### config.mk
export PLATFORM = ihp-sg13g2
export DESIGN_NAME = ama_riscv_fetch
export DESIGN_NICKNAME = d
export VERILOG_FILES = /design/src/rtl/ama_riscv_pkg.sv /design/src/rtl/ama_riscv_fifo.sv /design/src/rtl/ama_riscv_fetch.sv
export SDC_FILE = /design/constraint.sdc
export NUM_CORES = 1
export LEC_CHECK = 0
export BUFFER_PORTS_ARGS = -buffer_cell sg13g2_buf_2
export CAP_MARGIN = 20
export CORE_MARGIN = 25
export CORE_UTILIZATION = 42
export DETAILED_ROUTE_END_ITERATION = 6
export GPL_TIMING_DRIVEN = 0
export PLACE_DENSITY = 0.59
export SETUP_SLACK_MARGIN = 0.5
export SLEW_MARGIN = 30
export SYNTH_ARGS = -nofsm -noshare
export SYNTH_HDL_FRONTEND = slang
export SYNTH_SLANG_ARGS = --single-unit
### constraint.sdc
create_clock -name clk -period 3.9 [get_ports clk]
set_clock_uncertainty 0.05 [all_clocks]
set_input_delay 0.195 -clock clk [delete_from_list [all_inputs] [get_ports clk]]
set_output_delay 0.195 -clock clk [all_outputs]
set_load 0.02 [all_outputs]
### src/rtl/ama_riscv_pkg.sv
// Shared fetch-stage types and constants, plus the DFF_RST register macro.
// Latency: n/a (types and constants only).
// Backpressure: n/a.
`ifndef AMA_RISCV_DFF_RST
`define AMA_RISCV_DFF_RST
`define DFF_RST(q, d, rst, clk, rv) \
  always_ff @(posedge clk) begin \
    if (rst) q <= rv; \
    else q <= d; \
  end
`endif

package ama_riscv_pkg;

  localparam logic [31:0] RV_NOP               = 32'h0000_0013;
  localparam logic [31:0] RESET_VECTOR_DEFAULT = 32'h0000_0000;

  typedef struct packed {
    logic [31:0] pc;
    logic [31:0] inst;
  } fetch_entry_t;

endpackage

### src/rtl/ama_riscv_fifo.sv
// Generic synchronous FIFO with flush; DEPTH need not be a power of two.
// Latency: a pushed word is visible on dout the cycle after the push.
// Backpressure: push is ignored when full unless a pop happens the same cycle; flush wins over push/pop.
`ifndef AMA_RISCV_DFF_RST
`define AMA_RISCV_DFF_RST
`define DFF_RST(q, d, rst, clk, rv) \
  always_ff @(posedge clk) begin \
    if (rst) q <= rv; \
    else q <= d; \
  end
`endif

module ama_riscv_fifo #(
  parameter int WIDTH = 32,
  parameter int DEPTH = 2,
  localparam int AW = (DEPTH > 1) ? $clog2(DEPTH) : 1,
  localparam int CW = $clog2(DEPTH + 1)
) (
  input  logic             clk,
  input  logic             rst,
  input  logic             push,
  input  logic [WIDTH-1:0] din,
  input  logic             pop,
  input  logic             flush,
  output logic [WIDTH-1:0] dout,
  output logic             full,
  output logic             empty,
  output logic [CW-1:0]    count
);

  logic [DEPTH-1:0][WIDTH-1:0] mem, mem_d;
  logic [AW-1:0] wr_ptr, wr_ptr_d, rd_ptr, rd_ptr_d;
  logic [CW-1:0] cnt_d;
  logic do_push, do_pop;

  // Pointers wrap explicitly so non-power-of-two depths work
  function automatic logic [AW-1:0] ptr_inc(input logic [AW-1:0] p);
    return (p == AW'(DEPTH - 1)) ? '0 : p + AW'(1);
  endfunction

  assign do_pop  = pop && !empty;
  assign do_push = push && (!full || do_pop);

  // Next-state: flush empties the FIFO, otherwise apply push and pop together
  always_comb begin
    mem_d    = mem;
    wr_ptr_d = wr_ptr;
    rd_ptr_d = rd_ptr;
    cnt_d    = count;
    if (flush) begin
      wr_ptr_d = '0;
      rd_ptr_d = '0;
      cnt_d    = '0;
    end else begin
      if (do_push) begin
        mem_d[wr_ptr] = din;
        wr_ptr_d      = ptr_inc(wr_ptr);
      end
      if (do_pop) rd_ptr_d = ptr_inc(rd_ptr);
      cnt_d = count + CW'(do_push) - CW'(do_pop);
    end
  end

  // Storage array
  `DFF_RST(mem, mem_d, rst, clk, '0)
  // Write pointer
  `DFF_RST(wr_ptr, wr_ptr_d, rst, clk, '0)
  // Read pointer
  `DFF_RST(rd_ptr, rd_ptr_d, rst, clk, '0)
  // Occupancy
  `DFF_RST(count, cnt_d, rst, clk, '0)

  assign dout  = mem[rd_ptr];
  assign full  = (count == CW'(DEPTH));
  assign empty = (count == '0);

endmodule

### src/rtl/ama_riscv_fetch.sv
// IF stage: owns the PC, requests IMEM, buffers {pc,inst} for the decoder, drops stale responses on redirect.
// Latency: request fire to dec_valid = IMEM latency + 1 clk; 1 inst/clk with 1-clk IMEM and dec_ready high.
// Backpressure: queue space is reserved at request time, so imem_rsp_ready is tied high; dec_ready low stalls requests.
`ifndef AMA_RISCV_DFF_RST
`define AMA_RISCV_DFF_RST
`define DFF_RST(q, d, rst, clk, rv) \
  always_ff @(posedge clk) begin \
    if (rst) q <= rv; \
    else q <= d; \
  end
`endif

module ama_riscv_fetch
  import ama_riscv_pkg::*;
#(
  parameter logic [31:0] RESET_VECTOR = RESET_VECTOR_DEFAULT,
  parameter int          MAX_OUTST    = 2,
  parameter int          QDEPTH       = 2
) (
  input  logic        clk,
  input  logic        rst,
  input  logic        redirect,
  input  logic [31:0] redirect_pc,
  output logic        imem_req_valid,
  input  logic        imem_req_ready,
  output logic [31:0] imem_req_addr,
  input  logic        imem_rsp_valid,
  output logic        imem_rsp_ready,
  input  logic [31:0] imem_rsp_data,
  input  logic        dec_ready,
  output logic        dec_valid,
  output logic [31:0] dec_inst,
  output logic [31:0] dec_pc
);

  localparam int OW  = $clog2(MAX_OUTST + 1);
  localparam int QCW = $clog2(QDEPTH + 1);

  logic              rst_q;
  logic [31:0]       pc, pc_d;
  logic [OW-1:0]     outst, outst_d, drop, drop_d;
  logic              fire, rsp_in, head_leaving;
  logic              q_push, q_full, q_empty;
  logic [QCW-1:0]    q_count;
  fetch_entry_t      q_din, q_head;
  logic [31:0]       tag_head;
  logic              tag_full, tag_empty;
  logic [OW-1:0]     tag_count;
  logic [31:0]       slots_used;
  logic              unused_sigs;

  // A head leaving this cycle frees its slot, which keeps 1 inst/clk with a 2-entry queue
  assign head_leaving = !q_empty && dec_ready;
  assign slots_used   = 32'(outst) + 32'(q_count) - 32'(head_leaving);

  assign imem_req_valid = !rst_q && !redirect && (slots_used < 32'(QDEPTH))
                          && (32'(outst) < 32'(MAX_OUTST));
  assign imem_req_addr  = pc;
  assign imem_rsp_ready = 1'b1;

  assign fire   = imem_req_valid && imem_req_ready;
  // Responses with nothing in flight (stragglers from before a reset) are ignored
  assign rsp_in = imem_rsp_valid && (outst != '0);
  assign q_push = rsp_in && (drop == '0);
  assign q_din  = '{pc: tag_head, inst: imem_rsp_data};

  // PC tags of in-flight requests; popped by every response, dropped or not
  ama_riscv_fifo #(.WIDTH(32), .DEPTH(MAX_OUTST)) u_tag_fifo (
    .clk   (clk),
    .rst   (rst),
    .push  (fire),
    .din   (pc),
    .pop   (rsp_in),
    .flush (1'b0),
    .dout  (tag_head),
    .full  (tag_full),
    .empty (tag_empty),
    .count (tag_count)
  );

  // Instruction queue towards DEC; redirect flushes it and overrides push/pop
  ama_riscv_fifo #(.WIDTH($bits(fetch_entry_t)), .DEPTH(QDEPTH)) u_inst_q (
    .clk   (clk),
    .rst   (rst),
    .push  (q_push),
    .din   (q_din),
    .pop   (dec_ready),
    .flush (redirect),
    .dout  (q_head),
    .full  (q_full),
    .empty (q_empty),
    .count (q_count)
  );

  // Next-state for PC and counters; redirect marks everything still in flight as stale
  always_comb begin
    pc_d    = pc;
    outst_d = outst + OW'(fire) - OW'(rsp_in);
    drop_d  = drop;
    if (redirect) begin
      pc_d   = {redirect_pc[31:2], 2'b00};
      drop_d = outst - OW'(rsp_in);
    end else begin
      if (fire) pc_d = pc + 32'd4;
      if (rsp_in && (drop != '0)) drop_d = drop - OW'(1);
    end
  end

  // Reset delayed one clock so the first request follows reset release by a cycle
  `DFF_RST(rst_q, 1'b0, rst, clk, 1'b1)
  // Fetch PC
  `DFF_RST(pc, pc_d, rst, clk, RESET_VECTOR)
  // Requests in flight
  `DFF_RST(outst, outst_d, rst, clk, '0)
  // Stale responses still to discard
  `DFF_RST(drop, drop_d, rst, clk, '0)

  // Decoder-facing outputs: NOP when nothing is valid
  always_comb begin
    dec_valid = !q_empty;
    dec_inst  = dec_valid ? q_head.inst : RV_NOP;
    dec_pc    = dec_valid ? q_head.pc : pc;
  end

  assign unused_sigs = ^{redirect_pc[1:0], tag_full, tag_empty, tag_count};

  // In-flight count stays within its bound
  a_outst_max: assert property (@(posedge clk) disable iff (rst)
    32'(outst) <= 32'(MAX_OUTST));
  // Stale count never exceeds what is in flight
  a_drop_le_outst: assert property (@(posedge clk) disable iff (rst)
    drop <= outst);
  // Queue is never pushed while full without a same-cycle pop
  a_q_no_ovf: assert property (@(posedge clk) disable iff (rst)
    !(q_push && q_full && !dec_ready && !redirect));
  // IMEM only answers requests that were issued
  a_rsp_has_req: assert property (@(posedge clk) disable iff (rst)
    imem_rsp_valid |-> (outst != '0));

endmodule

After elaboration in Yosys (flattened, before gate mapping)
Cells that the tools add are included.
Word-level totals
  register bits: 237
  output and inout port bits: 99
  logic and storage cells: 92
Cells by class
  add/sub/neg operators: 15
  order comparisons: 8
  equality and inequality tests: 2
  multiplexer cells: 21
  bitwise gates (word level): 1
  reduce and logical (&&, ||, !) cells: 30
Operators with widths (number)
  $mux W32: 7
  $mux W64: 3
  $bwmux W128: 1
  $bwmux W64: 1
  $demux W64 S1: 1
  $add A32 B3 Y32 const B: 1
  $demux W32 S1: 1
  $lt A32 B2 Y1 const B: 1
  $logic_and A1 B1 Y1: 13
  $lt A1 B2 Y1 const B: 4
  $reduce_bool A2 Y1: 4
  $sub A2 B1 Y2: 4
  $add A2 B1 Y2: 3
  $logic_not A1 Y1: 6
  $logic_not A2 Y1: 3
  $mux W1: 5
  $add A1 B1 Y1 const B: 4
  $eq A2 B2 Y1 const B: 2
  $mux W2: 2
  $sub A3 B1 Y4: 1
  $add A2 B2 Y3: 1
  $ge A1 B1 Y1 const B: 2
  $logic_or A1 B1 Y1: 2
  $lt A2 B2 Y1 const B: 1
  4 further kinds: 4

Longest topological paths before layout
Gate-level depths: netlist of run 1.
  depth after elaboration: 11
  mapped depth: 9
  gate-level depth less buffers: 5

Hierarchy
A second synthesis of run 1 with hierarchy kept.
Unflattened totals
  cells, all modules: 1341
  area total of the unflattened synthesis: 24203.8 um2
Modules (own cells, without submodules)
  ama_riscv_fifo (u_inst_q): instances 1, cells an instance 660, area an instance 12559.3 um2, seq. area each 6466.5 um2
  ama_riscv_fifo (u_tag_fifo): instances 1, cells an instance 346, area an instance 6769.5 um2, seq. area each 3331.2 um2
  ama_riscv_fetch: instances 1, cells an instance 335, area an instance 4875.0 um2, seq. area each 1714.6 um2

Worst setup path after synthesis of run 1
Ideal clock, no wire load.
  path kind: reg2reg
  from: reg pc[7], in the netlist imem_req_addr[7]
  to: reg pc[21], in the netlist imem_req_addr[21]
  data arrival time: 1.154 ns
  slack: 2.573 ns
  cell stages (with the launch flop): 10
  path buffers: 4
  clock period less this slack: 1.327 ns
  cells stage by stage: dfrbpq_1 > buf_8 > and4_1 > buf_2 > nand4_1 > a21oi_2 > buf_8 > buf_16 > and4_1 > nor3_2
Between the ends
  cells in the longest elaborated chain, start to end: 3
Ends and longest elaborated chain
  start, declared: line ama_riscv_fetch.sv:40  | logic [31:0] pc, pc_d;
  $add A32 B3 Y32: line ama_riscv_fetch.sv:104  | if (fire) pc_d = pc + 32'd4;
  $mux W32: line ama_riscv_fetch.sv:104
  $mux W32: line ama_riscv_fetch.sv:100  | if (redirect) begin
No other way between the ends. The select of a mux whose other input is x is not followed.
A chain may end at the register's enable or synchronous reset.

Worst setup path after layout of run 1
  from: reg u_inst_q.count[1]
  to: out dec_pc[30]
Between the ends
  cells in the longest elaborated chain, start to end: 2
Ends and longest elaborated chain
  start, declared: line ama_riscv_fifo.sv:28  | output logic [CW-1:0] count
  $logic_not A2 Y1: line ama_riscv_fifo.sv:75  | assign empty = (count == '0);
  $mux W32: line ama_riscv_fetch.sv:122  | dec_pc = dec_valid ? q_head.pc : pc;
  end, declared: line ama_riscv_fetch.sv:33  | output logic [31:0] dec_pc
No other way between the ends.

==> run_results.csv, run 1 <==
group,metric,value,unit
synthesis,syn_avg_cell_area,15.2,um^2
final_layout,fillers,3305,
detailed_routing,drc,0,
synthesis,ys_top_cells_by_area,"dfrbpq_1 46%, a21oi_1 8.0%, nand2_1 7.0%",
setup_path,crit_path_start_kind,"flop",
timing,period_minus_slack,2380,ps
timing,worst_pin_slew,608,ps
hold_path,hp-start,"imem_rsp_data[13]",
run,cap_violations,0,
run_status,status,"finished, final reports clean",
timing,hold_violations,0,
floorplanning,core.rowCount,62,
detailed_routing,totalWireLength,63100,um
detailed_routing,highest_layer,"Metal4",
synthesis,ys.warnings.count,1,
synthesis,seq_area_frac_synth,0.465,
detailed_routing,postRouteAntennaNets,0,
setup_path,critPathKind,"flop to primary output",
setup_path,cp.arrival,2130,ps
synthesis,ys_seq_elements,227,
timing,relSlewSlack,0.757,
timing,finalSetupViolations,0,
floorplanning,ioPinCount,169,
cts,cts_made_buffers,38,
detailed_routing,via_count,12200,
global_routing,antenna_found_initial,0,
timing,finalCritPeriodShare,0.609,
setup_path,cp_max_fo,8,
timing,worst_slack,1520,ps
setup_path,reg2reg_from,"outst[0]",
hold_path,hold_depth,3,
synthesis,synth_ff_type,"dfrbpq_1",
place,place_congestion,0.521,
detailed_routing,dr_wl_metal4,2370,um
setup_path,r2r_cells,11,
place,place_ws,1690,ps
power_and_ir_drop,p_leak,1760,nW
global_routing,globalRouteOverflowTotal,0,
timing,fmax,0.421,GHz
global_routing,grt_pass1_wl,93000,um
floorplanning,die_y,289,um
floorplanning,die-area,0.0833,mm^2
setup_path,critPathLaunch,"u_inst_q.count[1]",
timing,rsz0062_at_grt,"no",
final_layout,antenna_cells,0,
global_routing,grt.total_usage,0.0970,
floorplanning,tap-cell-count,0,
synthesis,yosysMostFrequentCell,"nand2_1",
detailed_routing,firstDrtPassIters,5,
detailed_routing,wl_per_cell,29.5,um
final_layout,drive_gt1_frac,0.149,
timing,hold_ws,28.3,ps
power_and_ir_drop,peakVddDrop,5530,uV
final_layout,multi_input_area,0.0102,mm^2
detailed_routing,metal2Wirelength,30600,um
global_routing,grt_max_degree,9,
cts,cts_tree,"built",
final_layout,area_growth,24.6,%
hold_path,hp-class,"primary input to flop",
detailed_routing,vias_per_cell,5.69,
floorplanning,core,0.0558,mm^2
synthesis,yosys.area.top_type_share,0.465,
synthesis,synth.distinct_cells,38,
synthesis,synth_area,0.0239,mm^2
cts,clkLatencyLatePin,290,ps
power_and_ir_drop,power_density,193,mW/mm^2
cts,cts.sinks,227,
final_layout,regArea,0.0111,mm^2
detailed_routing,dr_wl_metal3,30200,um
timing,drv_fanout,0,
setup_path,crit_required,3650,ps
detailed_routing,drt_iter0_drc,612,
place,dp_hpwl,50700,um
cts,cts_htree_levels,3,
cts,path_clk_slew,30,ps
final_layout,fin_nets,2208,
synthesis,yosys.area.top_type,"dfrbpq_1",
cts,root_buffer,"buf_8",
floorplanning,dieWidth,289,um
global_routing,grt_pass1_vias,12600,
place,io_buffers,158,
setup_path,cp-end-kind,"primary output",
cts,clockBufferDepth,3,
floorplanning,start_util,0.429,
synthesis,synthTopCellsByCount,"230 x nand2_1, 227 x dfrbpq_1, 212 x a21oi_1",
cts,ctsResizeCount,0,
timing,finalMaxSlewViolations,0,
timing,tns,0,ps
synthesis,postSynthCellCount,1574,
## through the flow
step | instances | util | power [mW] | area [um^2]
5_1_grt | 2140 | 0.534 | 5.90 | 29800
6_report | 2140 | 0.534 | 5.76 | 29800
3_3_place_gp | 1962 | 0.484 | 3.60 | 27000
3_5_place_dp | 2088 | 0.501 | 3.63 | 27900
4_1_cts | 2137 | 0.533 | 5.77 | 29800
2_1_floorplan | 1804 | - | 3.46 | 25600
## power breakdown
part	total [mW]	switching (mW)	internal (mW)
Clock	2.15	0.752	1.40
Sequential	3.22	0.0229	3.20
Combinational	0.385	0.241	0.144
Total	5.76	1.02	4.74
## cells in the final DEF, fill, tap and decap left out, types with 42 or more instances in the layout
master,n
buf_8,42
dfrbpq_1,227
buf_2,184
a21oi_1,212
tiehi,228
nand2_1,230
nor2_1,147
buf_1,216
nand3_1,77
o21ai_1,85
a21o_1,66
nor3_1,69
inv_1,77
## path summary, 6_finish.rpt
check	slack, ps	end
min reg2reg	250	u_inst_q.mem[25]
max	1520	dec_pc[30]
min	30	u_inst_q.mem[13]
max reg2reg	1680	u_tag_fifo.mem[27]
## layout make-up
cell class / count / share of cell area
inverters: 77 / 0.0141
plain buffers: 169 / 0.0739
tie cells: 232 / 0.0565
flip-flops and latches: 227 / 0.373
repair buffers: 294 / 0.0842
clock buffers: 42 / 0.0573
multi-input cells: 1099 / 0.341
## registers in the layout, summed over array words and instances (netlist names)
| register | cells |
|---|---|
| drop | 2 |
| imem_req_addr | 30 |
| outst | 2 |
| rst_q | 1 |
| u_inst_q.count | 2 |
| u_inst_q.mem | 124 |
| u_inst_q.rd_ptr | 1 |
| u_inst_q.wr_ptr | 1 |
| u_tag_fifo.count | 2 |
| u_tag_fifo.mem | 60 |
| u_tag_fifo.rd_ptr | 1 |
| u_tag_fifo.wr_ptr | 1 |
## worst max-delay path: stages, from the launching register on
cell and delay, ps:
dfrbpq_1 170, buf_4 70, buf_1 130, nor2_1 250, buf_1 190, buf_1 250
buf_1 160, buf_1 260, nand2_1 160, o21ai_1 70, buf_2 130
## per-layer routing
| layer | vias to the layer above | global-route usage |
|---|---|---|
| Metal3 | 236 | 0.166 |
| Metal4 | 0 | 0.00514 |
| Metal1 | 6334 | - |
| Metal2 | 5601 | 0.222 |
| Metal5 | - | 0 |
## cells by family (layout without fill, tap and decap cells)
group           after synthesis  in the layout  share of synthesized area
simple gates                712            712                      0.262
other cells                   2            232                   0.000607
compound gates              377            377                      0.156
xor+xnor                      5              5                    0.00303
buf+inv                     246            582                      0.110
flops                       227            227                      0.465
mux                           5              5                    0.00379
## repair_timing
item,CTS,global route
hold buffers,7,3
setup buffers,0,0
endpoints found under the hold margin,11,3
No activity file was read; power rests on OpenSTA's default activity.
==> run 2: changes to the inputs <==
==> constraint.sdc (replaced) <==
create_clock -name clk -period 2.4 [get_ports clk]
set_clock_uncertainty 0.05 [all_clocks]
set_input_delay 0.12 -clock clk [delete_from_list [all_inputs] [get_ports clk]]
set_output_delay 0.12 -clock clk [all_outputs]
set_load 0.02 [all_outputs]
==> run 2 against run 1 <==
Core utilization up 1.9 points. Final cell count up 2.6%. Die area unchanged. Combinational power up 77%. Via count up 1.5%. Critical path depth down 1. Setup slack worse by 930 ps. Total power up 63%. Sequential power up 63%. Routed wire length up 1.2%. Sequential share of layout area down 1.3 points. Critical endpoint is now imem_req_valid. Highest routed layer is now Metal5.
==> run_results.csv, run 2 (synthesis results as in run 1) <==
group,metric,value,unit
run_status,status,"finished, final reports clean",
power_and_ir_drop,p_sw,1.65,mW
global_routing,antenna_found_initial,0,
floorplanning,start_util,0.429,
cts,clkLatencyLatePin,300,ps
cts,root_buffer,"buf_8",
hold_path,hp-class,"primary input to flop",
detailed_routing,totalWireLength,63900,um
power_and_ir_drop,seqPwrFrac,0.557,
cts,clockBufferDepth,3,
setup_path,reg2reg_from,"u_inst_q.count[0]",
place,dpl.cell_count,2088,
timing,finalSetupViolations,0,
floorplanning,ioPinCount,169,
final_layout,drive_gt1_frac,0.168,
timing,hold_violations,0,
global_routing,grt.total_usage,0.0978,
hold_path,hp-start,"redirect_pc[21]",
global_routing,grt_pass1_wl,94200,um
power_and_ir_drop,peakVddDrop,12500,uV
timing,drv_fanout,0,
power_and_ir_drop,clockPowerShare,0.371,
setup_path,cp.arrival,1630,ps
final_layout,fin_nets,2264,
final_layout,antenna_cells,0,
setup_path,path_buf_inv,8,
detailed_routing,drc,0,
setup_path,critPathKind,"primary input to primary output",
setup_path,cp-end-kind,"primary output",
setup_path,cp_slowest_cell,"buf_1",
power_and_ir_drop,p_sw_frac,0.176,
final_layout,final_common_cell,"nand2_1",
final_layout,final_cell_area,0.0309,mm^2
power_and_ir_drop,p_int,7.75,mW
cts,cts.sinks,227,
setup_path,critPathTopFamily,"buffers and inverters",
setup_path,crit_path_start_kind,"primary input",
global_routing,grt_max_degree,9,
detailed_routing,wl_per_cell,29.1,um
run,cap_violations,0,
power_and_ir_drop,p_leak,1720,nW
final_layout,area_growth,29.1,%
detailed_routing,vias_per_cell,5.63,
timing,period_minus_slack,1800,ps
timing,tns,0,ps
setup_path,crit_path_max_incr_delay,270,ps
cts,cts_made_buffers,38,
setup_path,critPathLaunch,"redirect",
timing,rsz0062_at_grt,"yes",
detailed_routing,postRouteAntennaNets,0,
place,place_congestion,0.521,
detailed_routing,via_count,12400,
floorplanning,die_y,289,um
power_and_ir_drop,p_comb_frac,0.073,
timing,finalMaxSlewViolations,0,
setup_path,r2r_cells,10,
place,io_buffers,158,
timing,fmax,0.554,GHz
setup_path,path_common_cell,"buf_1",
setup_path,crit_required,2230,ps
global_routing,globalRouteOverflowTotal,0,
final_layout,final_cell_mix,"230 x nand2_1, 228 x tiehi, 227 x dfrbpq_1, 219 x buf_2, 212 x a21oi_1",
detailed_routing,firstDrtPassIters,5,
floorplanning,dieWidth,289,um
floorplanning,die-area,0.0833,mm^2
floorplanning,core,0.0558,mm^2
timing,worst_pin_slew,353,ps
global_routing,grt_pass1_vias,12900,
place,placed_area,0.0279,mm^2
final_layout,fillers,3212,
cts,cts_tree,"built",
hold_path,hold_depth,3,
detailed_routing,drt_iter0_drc,693,
final_layout,final_cells,2196,
power_and_ir_drop,power_density,305,mW/mm^2
hold_path,holdPathEnd,"imem_req_addr[21]",
timing,finalCritPeriodShare,0.752,
setup_path,r2r_end,"u_tag_fifo.mem[46]",
timing,relSlewSlack,0.859,
floorplanning,core.rowCount,62,
cts,cts_htree_levels,3,
setup_path,path_cells,"buf_1 > buf_2 > buf_1 > buf_2 > buf_1 > buf_1 > buf_1 > a21oi_1 > buf_2",
setup_path,cp_max_fo,8,
setup_path,r2r_slack,660,ps
floorplanning,tap-cell-count,0,
final_layout,largest_reg_flops,124,
place,dp_hpwl,50700,um
cts,path_clk_slew,30,ps
## run 2: cell types whose count changed in the layout (fill, tap and decap cells not counted), moves of 2 or more
| cell | previous run | this run |
|---|---|---|
| dlygate4sd3_1 | 10 | 62 |
| buf_1 | 216 | 174 |
| buf_2 | 184 | 219 |
| buf_4 | 12 | 21 |
| buf_8 | 42 | 44 |
| nor4_1 | 12 | 10 |
| nor4_2 | 11 | 13 |
## run 2: stage by stage
stage               utilization  worst slack, ps  power, mW  hold WS [ps]
global placement          0.484              718       5.85           176
floorplan                     -             1070       5.62           102
detailed placement        0.501              192       5.89           179
global route              0.553              485       9.64          5.84
CTS                       0.550              419       9.43         0.502
finish                    0.553              595       9.41          31.8
## run 2: how the worst max path moves through the flow
stage	to	depth (start not counted)
6_report	imem_req_valid	9
5_1_grt	imem_req_valid	9
4_1_cts	u_inst_q.mem[122]	11
3_5_place_dp	u_tag_fifo.mem[27]	11
3_3_place_gp	dec_pc[30]	7
2_1_floorplan	imem_req_addr[21]	9
## run 2: metal layers
layer	global-route usage	share of wire	vias up	wire (um)
Metal5	0	0.00013	-	8
Metal4	0.00514	0.035	2	2210
Metal1	-	-	6455	-
Metal2	0.226	0.49	5678	31400
Metal3	0.166	0.47	222	30200
## run 2: tightest hold or removal path: cells and delay by family
kind	cells	cell delay, ps
simple gates	1	50
buf+inv	1	60
compound gates	1	110
## run 2: timing repair
| action | in CTS | in global routing |
|---|---|---|
| endpoints found under the hold margin | 91 | 3 |
| pin swaps | 3 | 6 |
| hold buffers | 59 | 3 |
| endpoints found under the setup margin | 223 | 204 |
| gates resized for setup | 19 | 42 |
| setup buffers | 2 | 2 |
## run 2: cell type report
| type | instances | area (um^2) | area share |
|---|---|---|---|
| sequential | 227 | 11100 | 0.360 |
| multi-input combinational | 1099 | 10200 | 0.330 |
| tie | 232 | 1680 | 0.0545 |
| clock buffer | 42 | 1710 | 0.0553 |
| timing repair buffer | 350 | 3530 | 0.114 |
| inverter | 77 | 419 | 0.0136 |
| buffer | 169 | 2230 | 0.0721 |
## run 2: power groups by stage
| stage | clock network [mW] | registers (mW) | logic (mW) |
|---|---|---|---|
| after floorplan | 0 | 5.28 | 0.338 |
| after global placement | 0 | 5.28 | 0.570 |
| after detailed placement | 0 | 5.28 | 0.613 |
| after CTS | 3.52 | 5.24 | 0.673 |
| after global routing | 3.65 | 5.24 | 0.749 |
| final | 3.49 | 5.24 | 0.683 |
